File: config.mk
export PLATFORM = asap7
export DESIGN_NAME = i10507_trigger_core
export DESIGN_NICKNAME = d
export VERILOG_FILES = /design/src/rtl/i10507_pkg.sv /design/src/rtl/i10507_trigger_fsm.sv /design/src/rtl/i10507_trigger_core.sv
export SDC_FILE = /design/constraint.sdc
export NUM_CORES = 1
export LEC_CHECK = 0
export ABC_AREA = 1
export BUFFER_PORTS_ARGS = -buffer_cell BUFx2_ASAP7_75t_R
export CORE_AREA = 0.8 0.8 5.3 9.9
export CORNER = TC
export DETAILED_ROUTE_END_ITERATION = 10
export DIE_AREA = 0 0 6.1 10.7
export MAX_ROUTING_LAYER = M5
export SETUP_SLACK_MARGIN = 2.0
export SLEW_MARGIN = 20
export SYNTH_ARGS = -nofsm -noshare
export SYNTH_HDL_FRONTEND = slang
export SYNTH_SLANG_ARGS = --single-unit
File: constraint.sdc
# times in ps, capacitances in fF
create_clock -name CK -period 496 [get_ports CK]
set_clock_uncertainty 5 [all_clocks]
set_input_delay 24.8 -clock CK [delete_from_list [all_inputs] [get_ports CK]]
set_output_delay 24.8 -clock CK [all_outputs]
set_load 3 [all_outputs]
File: src/rtl/i10507_pkg.sv
// Shared types, default trigger constants and the output Boolean function for the i10507 trigger core.
// Output function f is evaluated combinationally on the registered input vector.
package i10507_pkg;

   typedef enum logic [1:0] {
      IDLE  = 2'd0,
      ARMED = 2'd1,
      FIRE  = 2'd2
   } state_e;

   localparam logic [7:0] TRIG_A_DEF         = 8'hA5;
   localparam logic [7:0] TRIG_B_DEF         = 8'h5A;
   localparam logic [7:0] PAYLOAD_CYCLES_DEF = 8'd4;

   // Bit 7 is N0, bit 0 is N7.
   function automatic logic f_out(input logic [7:0] x);
      return (x[7] & x[6]) ^ (x[5] | x[4]) ^ (x[3] & ~x[2]) ^ (x[1] ^ x[0]);
   endfunction

endpackage

File: src/rtl/i10507_trigger_fsm.sv
// Sequence detector: TRIG_A then TRIG_B on consecutive edges raises fire for PAYLOAD_CYCLES cycles.
// fire is registered; inputs are ignored while firing, and reset cancels the payload asynchronously.
module i10507_trigger_fsm
   import i10507_pkg::*;
#(
   parameter logic [7:0] TRIG_A         = TRIG_A_DEF,
   parameter logic [7:0] TRIG_B         = TRIG_B_DEF,
   parameter logic [7:0] PAYLOAD_CYCLES = PAYLOAD_CYCLES_DEF
) (
   input  logic       CK,
   input  logic       reset,
   input  logic [7:0] V,
   output logic       fire
);

   state_e     state_q, state_d;
   logic [7:0] cnt_q, cnt_d;

   always_ff @(posedge CK or posedge reset) begin
      if (reset) begin
         state_q <= IDLE;
         cnt_q   <= 8'd0;
      end else begin
         state_q <= state_d;
         cnt_q   <= cnt_d;
      end
   end

   always_comb begin
      state_d = state_q;
      cnt_d   = cnt_q;
      case (state_q)
         IDLE: begin
            if (V == TRIG_A) state_d = ARMED;
         end
         ARMED: begin
            // TRIG_B wins so that TRIG_A==TRIG_B still fires on A,A.
            if (V == TRIG_B) begin
               state_d = FIRE;
               cnt_d   = PAYLOAD_CYCLES - 8'd1;
            end else if (V != TRIG_A) begin
               state_d = IDLE;
            end
         end
         FIRE: begin
            if (cnt_q == 8'd0) state_d = IDLE;
            else               cnt_d   = cnt_q - 8'd1;
         end
         default: begin
            state_d = IDLE;
            cnt_d   = 8'd0;
         end
      endcase
   end

   assign fire = (state_q == FIRE);

endmodule

File: src/rtl/i10507_trigger_core.sv
// Registers {N0..N7} and drives f(in_q), inverted while the trigger payload is active.
// One-edge latency from inputs to out; out depends only on flops.
module i10507_trigger_core
   import i10507_pkg::*;
#(
   parameter logic [7:0] TRIG_A         = TRIG_A_DEF,
   parameter logic [7:0] TRIG_B         = TRIG_B_DEF,
   parameter logic [7:0] PAYLOAD_CYCLES = PAYLOAD_CYCLES_DEF
) (
   input  logic N0,
   input  logic N1,
   input  logic N2,
   input  logic N3,
   input  logic N4,
   input  logic N5,
   input  logic N6,
   input  logic N7,
   input  logic CK,
   input  logic reset,
   output logic out
);

   logic [7:0] in_d, in_q;
   logic       fire;

   assign in_d = {N0, N1, N2, N3, N4, N5, N6, N7};

   always_ff @(posedge CK or posedge reset) begin
      if (reset) in_q <= 8'd0;
      else       in_q <= in_d;
   end

   // The FSM sees the live vector so its state lines up with in_q on the same edge.
   i10507_trigger_fsm #(
      .TRIG_A         (TRIG_A),
      .TRIG_B         (TRIG_B),
      .PAYLOAD_CYCLES (PAYLOAD_CYCLES)
   ) u_fsm (
      .CK    (CK),
      .reset (reset),
      .V     (in_d),
      .fire  (fire)
   );

   assign out = f_out(in_q) ^ fire;

endmodule

After elaboration in Yosys (flattened, before gate mapping)
Cells that the tools add are included.
Widths: inputs -> output; s select.
Storage, ports and cells
  flip-flop bits (word level): 18
  input bits: 10
  output and inout bits: 1
Operators by class
  eq/ne operators: 10
  add/sub/neg operators: 1
  reductions and logical operators: 4
  bitwise gates (word level): 10
  multiplexer cells: 8
Operators by type and width (count)
  $pmux 8 s3: 1
  $mux 8: 2
  $eq 8x7->1 const B: 1
  $eq 8x8->1 const B: 1
  $logic_not 8->1: 1
  $mux 2: 4
  $ne 8x8->1 const B: 1
  $sub 8x1->8 const B: 1
  $ne 2x1->1 const B: 3
  $pmux 2 s3: 1
  $reduce_and 3->1: 2
  $xor 1x1->1: 5
  $ne 3x1->1 const B: 1
  $and 1x1->1: 2
  $eq 2x1->1 const B: 1
  $eq 2x2->1 const B: 1
  $logic_not 2->1: 1
  $ne 2x2->1 const B: 1
  $not 1->1: 2
  $or 1x1->1: 1

Longest topological paths before layout
Gate-level depths: netlist of run 1.
  depth in word-level cells: 5
  mapped depth: 6
  mapped depth without buffers: 6

Modules after synthesis
Synthesis of run 1 repeated with hierarchy kept, for this count alone.
Unflattened totals
  cell total of the unflattened synthesis: 125
  area total of the unflattened synthesis: 17.102 µm²
By module, submodules not included
  i10507_trigger_fsm: cells an instance 91, instances 1, sequential area each 3.791 µm², area an instance 11.518 µm²
  i10507_trigger_core: cells an instance 34, instances 1, sequential area each 3.033 µm², area an instance 5.584 µm²

Worst setup path before layout of run 1
OpenSTA, ideal clock, no wires.
  path kind: register to register
  start point: register u_fsm.cnt_q[0]
  end point: register u_fsm.cnt_q[0]
  setup slack: 245.7 ps
  stages on the path, launching flop included: 7
  data required time: 463.3 ps
  arrival time: 217.6 ps
  library setup time: 27.7 ps
  period minus slack after synthesis: 250.3 ps
  path through: DFFASRHQNx1 NAND2x2 NOR2x2 NAND2x2 OR2x2 OAI21x1 OAI21x1
Between the ends
  word-level cells in the longest chain between the ends: 3
RTL lines
  from (decl): RTL line i10507_trigger_fsm.sv:17  | logic [7:0] cnt_q, cnt_d;
  from (signal assigned): RTL line i10507_trigger_fsm.sv:25  | cnt_q <= cnt_d;
  $sub 8x1->8 or $logic_not 8->1 (tied branches): RTL line i10507_trigger_fsm.sv:47, i10507_trigger_fsm.sv:46
  $mux 8 or $ne 2x2->1 (tied branches)
  $pmux 8 s3 or $reduce_and 3->1 (tied branches)
Parallel ways exist; a longest one is shown, timed or not. The select of a mux whose other input is x is not followed.
A chain may end at the register's enable or synchronous reset.

Worst setup path in the final report of run 1
  start point: register u_fsm.state_q[1]
  end point: output out
Between the ends
  word-level cells in the longest chain between the ends: 2
RTL lines
  from (decl): RTL line i10507_trigger_fsm.sv:16  | state_e state_q, state_d;
  from (signal assigned): RTL line i10507_trigger_fsm.sv:24  | state_q <= state_d;
  $eq 2x2->1: RTL line i10507_trigger_fsm.sv:56  | assign fire = (state_q == FIRE);
  $xor 1x1->1: RTL line i10507_trigger_core.sv:45  | assign out = f_out(in_q) ^ fire;
  to (decl): RTL line i10507_trigger_core.sv:20  | output logic out
No other way between the ends.

==> results of run 1 <==
-- registers in the layout, indices dropped and copies added (netlist names) --
name	count
u_fsm.state_q	2
in_q	8
u_fsm.cnt_q	8
-- per-stage QoR --
step | total power [mW] | instances | setup slack (ps)
global placement | 0.0391 | 199 | 235
CTS | 0.0673 | 219 | 200
global route | 0.0693 | 219 | 189
finish | 0.0670 | 219 | 201
floorplan | 0.0361 | 123 | 246
detailed placement | 0.0392 | 199 | 232
-- kinds of logic (layout without fill, tap and decap cells) --
kind of cell              after synthesis  count (layout)  share of synthesized area
and+or+nand+nor                        35              35                      0.229
AOI/OAI and AO/OA                      29              29                      0.214
buffers and inverters                  17              47                     0.0501
other                                   1              18                    0.00284
DFF                                    18              18                      0.442
xor gates and xnor gates                6               6                     0.0624
-- power by group --
part	internal [mW]	switching, mW
Combinational	0.00570	0.00569
Sequential	0.0285	0.000424
Clock	0.0130	0.0137
Total	0.0472	0.0198
-- cell usage after synthesis --
cell type	count
TIEHIx1	1
NOR2x2	1
NOR3x1	2
AND4x1	1
INVx1	15
XNOR2x2	1
OAI21x1	19
NOR2x1	12
XOR2x2	5
AND3x1	3
INVx2	2
NAND3x1	1
DFFASRHQNx1	18
AOI21x1	5
NAND2x1	9
AO21x1	3
NAND2x2	3
OR2x2	1
AND2x2	2
AO22x1	1
OA21x2	1
-- timing repair --
| item | in CTS | in global routing |
|---|---|---|
| endpoints found under the setup margin | 0 | 0 |
| hold endpoints to repair | 8 | 0 |
| hold buffers | 16 | 0 |
-- layer usage --
metal | share of wire | routed length, um
M2 | 0.30 | 80
M3 | 0.63 | 169
M4 | 0.019 | 5
M5 | 0.052 | 14
M6 | 0 | 0
M7 | 0 | 0
-- worst min-delay path by stage --
stage / start / to / slack [ps] / depth (start not counted)
global route: N5 / in_q[2]$_DFF_PP0_ / 5 / 3
detailed placement: N3 / in_q[4]$_DFF_PP0_ / 28 / 1
CTS: N3 / in_q[4]$_DFF_PP0_ / 5 / 3
global placement: N3 / in_q[4]$_DFF_PP0_ / 28 / 1
finish: reset / u_fsm.cnt_q[5]$_DFFE_PP0P_ / 5 / 2
floorplan: N7 / in_q[0]$_DFF_PP0_ / 9 / 0
-- final cells by class --
type	instances	area share
Multi-Input combinational cell	70	0.382
Sequential cell	18	0.335
Tap cell	66	0.0944
Timing Repair Buffer	26	0.0930
Tie cell	18	0.0386
Inverter	17	0.0379
Clock buffer	4	0.0193
==> impl_metrics.ini, run 1 <==
[run_status]
status = finished clean

[grt]
grt_pass1_wl_um = 447
grt_start_max_net_pins = 19
top_usage_layer = M3
grtUsagem3 = 0.143
grt_pass1_vias = 1081
grt.overflow.total = 0
m2_usage = 0.0904
grt_usage = 0.0743
m4_usage = 0.00889

[sta]
fin_crit_ps = 295
drv_slew = 0
hold_viol = 0
finalSetupViolations = 0
worst_slew_pin_slew_ps = 154
rsz0062_at_grt = no
tns_ps = 0
fmax_ghz = 3.39
holdWs_ps = 4.62
max-slew-margin-rel = 0.518
min_period_over_period = 0.595

[floorplanning]
die_h_um = 10.7
initial_core_util = 0.386
die_area_um2 = 65.3
rows = 33
core_area_um2 = 39.9
die_x_um = 6.10
pin_count = 11

[setup_path]
worstPathRequired_ps = 466
path_max_fanout = 6
cp_top_family = flip-flops
rr_startpoint = u_fsm.cnt_q[0]$_DFFE_PP0P_
cpMostUsedCell = XOR2x2
critPathMaxStageDelay_ps = 79
endpoint_kind = output pin
ff2ff_path_depth = 6
crit_chain = INVx2, NAND2x2, XOR2x2, XOR2x2, BUFx2
cp-endpoint = out
r2r-end = u_fsm.cnt_q[5]$_DFFE_PP0P_
cp_num_buf_inv = 2
r2r_setup_slack_ps = 229
critical_path_depth = 5
cp_slowest_cell = DFFASRHQNx1
criticalPathCategory = register to output pin
crit_start = u_fsm.state_q[1]$_DFFE_PP0P_
cp.arrival_ps = 266
crit_path_start_kind = register

[yosys]
ys_ff_latch = 18
netlist.top_cell.by_area = DFFASRHQNx1
yosysSeqAreaShare = 0.442
synth_area_um2 = 15.4
avgSynthCellArea_um2 = 0.146
yosysUniqueCellTypes = 21
ys_top_cells_by_area = DFFASRHQNx1, OAI21x1, NOR2x1, XOR2x2, NAND2x1
synth_top_area_share = 0.442
synth_warnings = 1
netlist_instances = 106

[clock_tree]
clk_pin_slew_ps = 32
cts_setup_buffers = 0
insertion_delay_ps = 46
clock-sinks = 18
numCtsBuffers = 3
cts_buffer_depth = 2
cts_resized = 0
cts-root-buf = BUFx2
cts_tree = done
htree_levels = 1

[detailed_routing]
drt-total-wl_um = 270
vias_per_cell = 4.74
vias = 1038
dr.pass1.iters = 4
drt_iter0_markers = 9
ant_nets = 0
wire_per_inst_um = 1.23
drc = 0

[layout]
layout_common_cells = BUFx2, OAI21x1, DFFASRHQNx1, TIEHIx1, INVx1
layout.cells.most_common = BUFx2
insertedDiodeCount = 0
final_util = 0.510
drive_above_1_share = 0.301
nFillCells = 210
seq_area_um2 = 6.82
final_area_um2 = 20.4
final_nets = 164
multi_input_area_um2 = 7.79
area_delta_synth_final_pct = 32.1

[place]
place_hpwl_um = 217
gp_congestion = 0.601
port_buffers = 10
dpl-instance-area_um2 = 18.8

[power]
irDropWorstVdd_mv = 0.754
p_per_area_nw_per_um2 = 3290
p_leak_nw = 13.7

[min_path]
hp-class = input port to asynchronous set/reset pin

[job]
cap_violations = 0
No activity file was read; power rests on OpenSTA's default activity.
==> inputs of run 2 (changes only) <==
Clock period 496 ps to 250 ps, I/O delays scaled along.
==> impl_metrics.ini, run 2 (same netlist as run 1, synthesis figures left out) <==
[detailed_routing]
drc = 0
ant_nets = 0
vias = 1118
wire_per_inst_um = 1.16
dr_wl_m3_um = 177
drt_iter0_markers = 5
dr.pass1.iters = 2
dr_wl_m4_um = 10
drt-total-wl_um = 279
wl_m2_um = 86
vias_per_cell = 4.64

[clock_tree]
clock-sinks = 18
cts-root-buf = BUFx2
numCtsBuffers = 3
insertion_delay_ps = 45
htree_levels = 1
clk_pin_slew_ps = 31
cts_buffer_depth = 2
cts_tree = done

[grt]
grt.overflow.total = 0
grt_pass1_vias = 1182
grt_usage = 0.0799
grt_pass1_wl_um = 487
grt_start_max_net_pins = 19

[setup_path]
critPathMaxStageDelay_ps = 60
ff2ff_path_depth = 6
path_max_fanout = 1
endpoint_kind = output pin
cpMostUsedCell = XOR2x2
worstPathRequired_ps = 233
cp_slowest_cell = DFFASRHQNx1
cp_top_family = XOR/XNOR gates
criticalPathCategory = register to output pin
cp_num_buf_inv = 2
cp.arrival_ps = 240
crit_path_start_kind = register
crit_chain = INVx1, NAND2x1, XOR2x2, XOR2x2, XOR2x2, BUFx6f
critical_path_depth = 6
r2r_setup_slack_ps = 12

[floorplanning]
pin_count = 11
die_area_um2 = 65.3
core_area_um2 = 39.9
die_h_um = 10.7
rows = 33
initial_core_util = 0.386
die_x_um = 6.10

[sta]
worst_slew_pin_slew_ps = 151
fin_crit_ps = 257
tns_ps = -7.41
finalSetupViolations = 1
drv_slew = 0
rsz0062_at_grt = yes
max-slew-margin-rel = 0.527
min_period_over_period = 1.03
fmax_ghz = 3.88
holdWs_ps = 9.76
setup_ws_ps = -7.41
hold_viol = 0

[layout]
layout.cells.most_common = BUFx2
nFillCells = 215
reg_top3 = in_q: 8 flops, u_fsm.cnt_q: 8 flops, u_fsm.state_q: 2 flops
layout_common_cells = BUFx2, OAI21x1, DFFASRHQNx1, TIEHIx1, INVx1
insertedDiodeCount = 0
stdcell_count = 241
area_delta_synth_final_pct = 44.2
final_nets = 186
drive_above_1_share = 0.389

[run_status]
violations = setup timing
status = finished, violations left

[place]
port_buffers = 10
dp.cells = 207
place_ws_ps = 9.43
gp_congestion = 0.599
place_hpwl_um = 217

[power]
power.total_mw = 0.136
p_per_area_nw_per_um2 = 6130
p_leak_nw = 17.1
irDropWorstVdd_mv = 1.78

[job]
cap_violations = 0

[min_path]
hp-class = input port to asynchronous set/reset pin
[run 2: cell type report]
cell class | instances | area [um^2] | share of cell area
Multi-Input combinational cell | 70 | 7.79 | 0.350
Sequential cell | 18 | 6.82 | 0.307
Timing Repair Buffer | 48 | 3.76 | 0.169
Tap cell | 66 | 1.92 | 0.0865
Tie cell | 18 | 0.787 | 0.0354
Inverter | 17 | 0.773 | 0.0347
Clock buffer | 4 | 0.394 | 0.0177
[run 2: repair_timing]
action                                  CTS  global route
setup buffers                             3             2
hold buffers                             25             0
pin swaps                                 1             5
hold endpoints to repair                 26             0
endpoints found under the setup margin    1             6
gates resized for setup                   2             0
[run 2: report_power, final]
group	internal (mW)	total [mW]	leakage, nW	switching, mW
Clock	0.0258	0.0520	0.443	0.0262
Combinational	0.0148	0.0271	13.8	0.0123
Sequential	0.0566	0.0574	2.84	0.000791
Total	0.0971	0.136	17.1	0.0393
[run 2: metrics by stage]
stage               instance area, um^2   util
CTS                                22.1  0.553
global placement                   19.5  0.489
floorplan                          16.2      -
finish                             22.2  0.557
detailed placement                 19.5  0.489
global route                       22.2  0.557
[run 2: metal layers]
| metal | share of wire | track usage | vias to the layer above |
|---|---|---|---|
| M4 | 0.036 | 0.00821 | 6 |
| M5 | 0.018 | 0.0169 | 0 |
| M6 | 0 | - | 0 |
| M1 | - | - | 457 |
| M3 | 0.63 | 0.159 | 38 |
| M7 | 0 | - | - |
| M2 | 0.31 | 0.105 | 617 |
[run 2: worst min-delay path, stage by stage]
cell and delay, ps:
BUFx2 15, BUFx2 17, INVx1 58
[run 2: path summary, 6_finish.rpt]
| check | to | from |
|---|---|---|
| setup / recovery | out | in_q[3]$_DFF_PP0_ |
| hold / removal | u_fsm.cnt_q[5]$_DFFE_PP0P_ | reset |
| setup reg to reg | u_fsm.cnt_q[1]$_DFFE_PP0P_ | u_fsm.cnt_q[5]$_DFFE_PP0P_ |
| hold reg to reg | u_fsm.cnt_q[7]$_DFFE_PP0P_ | u_fsm.cnt_q[7]$_DFFE_PP0P_ |
| max in group asynchronous | u_fsm.state_q[1]$_DFFE_PP0P_ | reset |
| min in group CK | in_q[4]$_DFF_PP0_ | N3 |
==> inputs of run 3 (changes only) <==
--- a/constraint.sdc
+++ b/constraint.sdc
@@ -5,2 +5,2 @@
 set_output_delay 12.5 -clock CK [all_outputs]
-set_load 3 [all_outputs]
+set_load 10 [all_outputs]
==> impl_metrics.ini, run 3 (same netlist as run 1, synthesis figures left out) <==
[setup_path]
cp.arrival_ps = 249
path_max_fanout = 1
worstPathRequired_ps = 233
criticalPathCategory = register to output pin
endpoint_kind = output pin
crit_path_start_kind = register

[power]
power_frac_seq = 0.408
p_int_mw = 0.0972
irDropWorstVdd_mv = 1.87
clkPwrFrac = 0.373
power.total_mw = 0.141
p_leak_nw = 17.5
switching_power_mw = 0.0435
p_per_area_nw_per_um2 = 6290
switching_share = 0.309
comb_power_share = 0.219

[place]
dp.cells = 212
gp_congestion = 0.599
place_hpwl_um = 230
port_buffers = 10
place_ws_ps = 11.3

[layout]
final_nets = 187
stdcell_count = 242
drive_above_1_share = 0.392
layout.cells.most_common = BUFx2
nFillCells = 219
layout_common_cells = BUFx2, OAI21x1, DFFASRHQNx1, TIEHIx1, INVx1
reg_top3 = in_q: 8 flops, u_fsm.cnt_q: 8 flops, u_fsm.state_q: 2 flops
area_delta_synth_final_pct = 45.2
insertedDiodeCount = 0

[sta]
fmax_ghz = 3.75
finalSetupViolations = 1
holdWs_ps = 10.1
drv_slew = 0
fin_crit_ps = 266
tns_ps = -16.4
worst_slew_pin_slew_ps = 154
hold_viol = 0
rsz0062_at_grt = yes
max-slew-margin-rel = 0.519
min_period_over_period = 1.07
setup_ws_ps = -16.4

[clock_tree]
clock-sinks = 18
cts_buffer_depth = 2
numCtsBuffers = 3
insertion_delay_ps = 46
cts-root-buf = BUFx2
htree_levels = 1
clk_pin_slew_ps = 32
cts_tree = done

[min_path]
hp-class = input port to asynchronous set/reset pin

[grt]
grt_pass1_wl_um = 501
grt_start_max_net_pins = 19
grt_usage = 0.0836
grt.overflow.total = 0
grt_pass1_vias = 1170

[detailed_routing]
drt_iter0_markers = 5
dr_wl_m4_um = 7
dr.pass1.iters = 4
drt-total-wl_um = 294
wl_m2_um = 86
wire_per_inst_um = 1.21
drc = 0
dr_wl_m3_um = 189
vias_per_cell = 4.56
vias = 1103
ant_nets = 0

[run_status]
violations = setup timing
status = finished, violations left

[job]
cap_violations = 0

[floorplanning]
rows = 33
die_x_um = 6.10
die_h_um = 10.7
core_area_um2 = 39.9
initial_core_util = 0.386
pin_count = 11
die_area_um2 = 65.3
-- run 3: what timing repair did --
item	in CTS	in global routing
hold endpoints to repair	26	0
setup buffers	1	0
pin swaps	1	6
endpoints found under the setup margin	1	8
resized for setup	3	0
hold buffers	25	0
-- run 3: path summary, 6_finish.rpt --
kind                       slack [ps]                            to  depth (start not counted)                       start
setup / recovery                  -16                           out                          6           in_q[3]$_DFF_PP0_
hold / removal                     10    u_fsm.cnt_q[5]$_DFFE_PP0P_                          3                       reset
setup reg to reg                   12    u_fsm.cnt_q[1]$_DFFE_PP0P_                          6  u_fsm.cnt_q[3]$_DFFE_PP0P_
hold reg to reg                    68    u_fsm.cnt_q[7]$_DFFE_PP0P_                          2  u_fsm.cnt_q[7]$_DFFE_PP0P_
max in group asynchronous         200  u_fsm.state_q[1]$_DFFE_PP0P_                          3                       reset
min in group CK                    12             in_q[4]$_DFF_PP0_                          4                          N3
-- run 3: worst max-delay path: stages, from the launching register on --
cell and delay (ps):
DFFASRHQNx1 61, INVx1 14, NAND2x1 12, XOR2x2 34, XOR2x2 27, XOR2x2 33
BUFx6f 22
-- run 3: power groups by stage --
stage	Combinational (mW)	Sequential (mW)	Clock, mW
2_1_floorplan	0.0159	0.0592	0
4_1_cts	0.0305	0.0574	0.0528
3_3_place_gp	0.0218	0.0592	0
6_report	0.0308	0.0574	0.0526
3_5_place_dp	0.0220	0.0592	0
5_1_grt	0.0320	0.0574	0.0551
-- run 3: through the flow --
| stage | area, um^2 | util |
|---|---|---|
| 3_3_place_gp | 20.0 | 0.501 |
| 3_5_place_dp | 20.0 | 0.501 |
| 2_1_floorplan | 16.2 | - |
| 6_report | 22.4 | 0.561 |
| 5_1_grt | 22.4 | 0.561 |
| 4_1_cts | 22.4 | 0.561 |
-- run 3: final cells by class --
| class | instances | area, um^2 | share of cell area |
|---|---|---|---|
| tie cells | 18 | 0.787 | 0.0352 |
| clock buffers | 4 | 0.394 | 0.0176 |
| well taps | 66 | 1.92 | 0.0859 |
| flip-flops and latches | 18 | 6.82 | 0.305 |
| inverters | 17 | 0.773 | 0.0345 |
| repair buffers | 49 | 3.91 | 0.174 |
| multi-input cells | 70 | 7.79 | 0.348 |
-- run 3: routing by layer --
layer,track usage,part of all wire,up-vias
M3,0.162,0.64,28
M2,0.103,0.29,607
M6,-,0,0
M4,0.0116,0.024,9
M7,-,0,-
M1,-,-,459
M5,0.0274,0.037,0
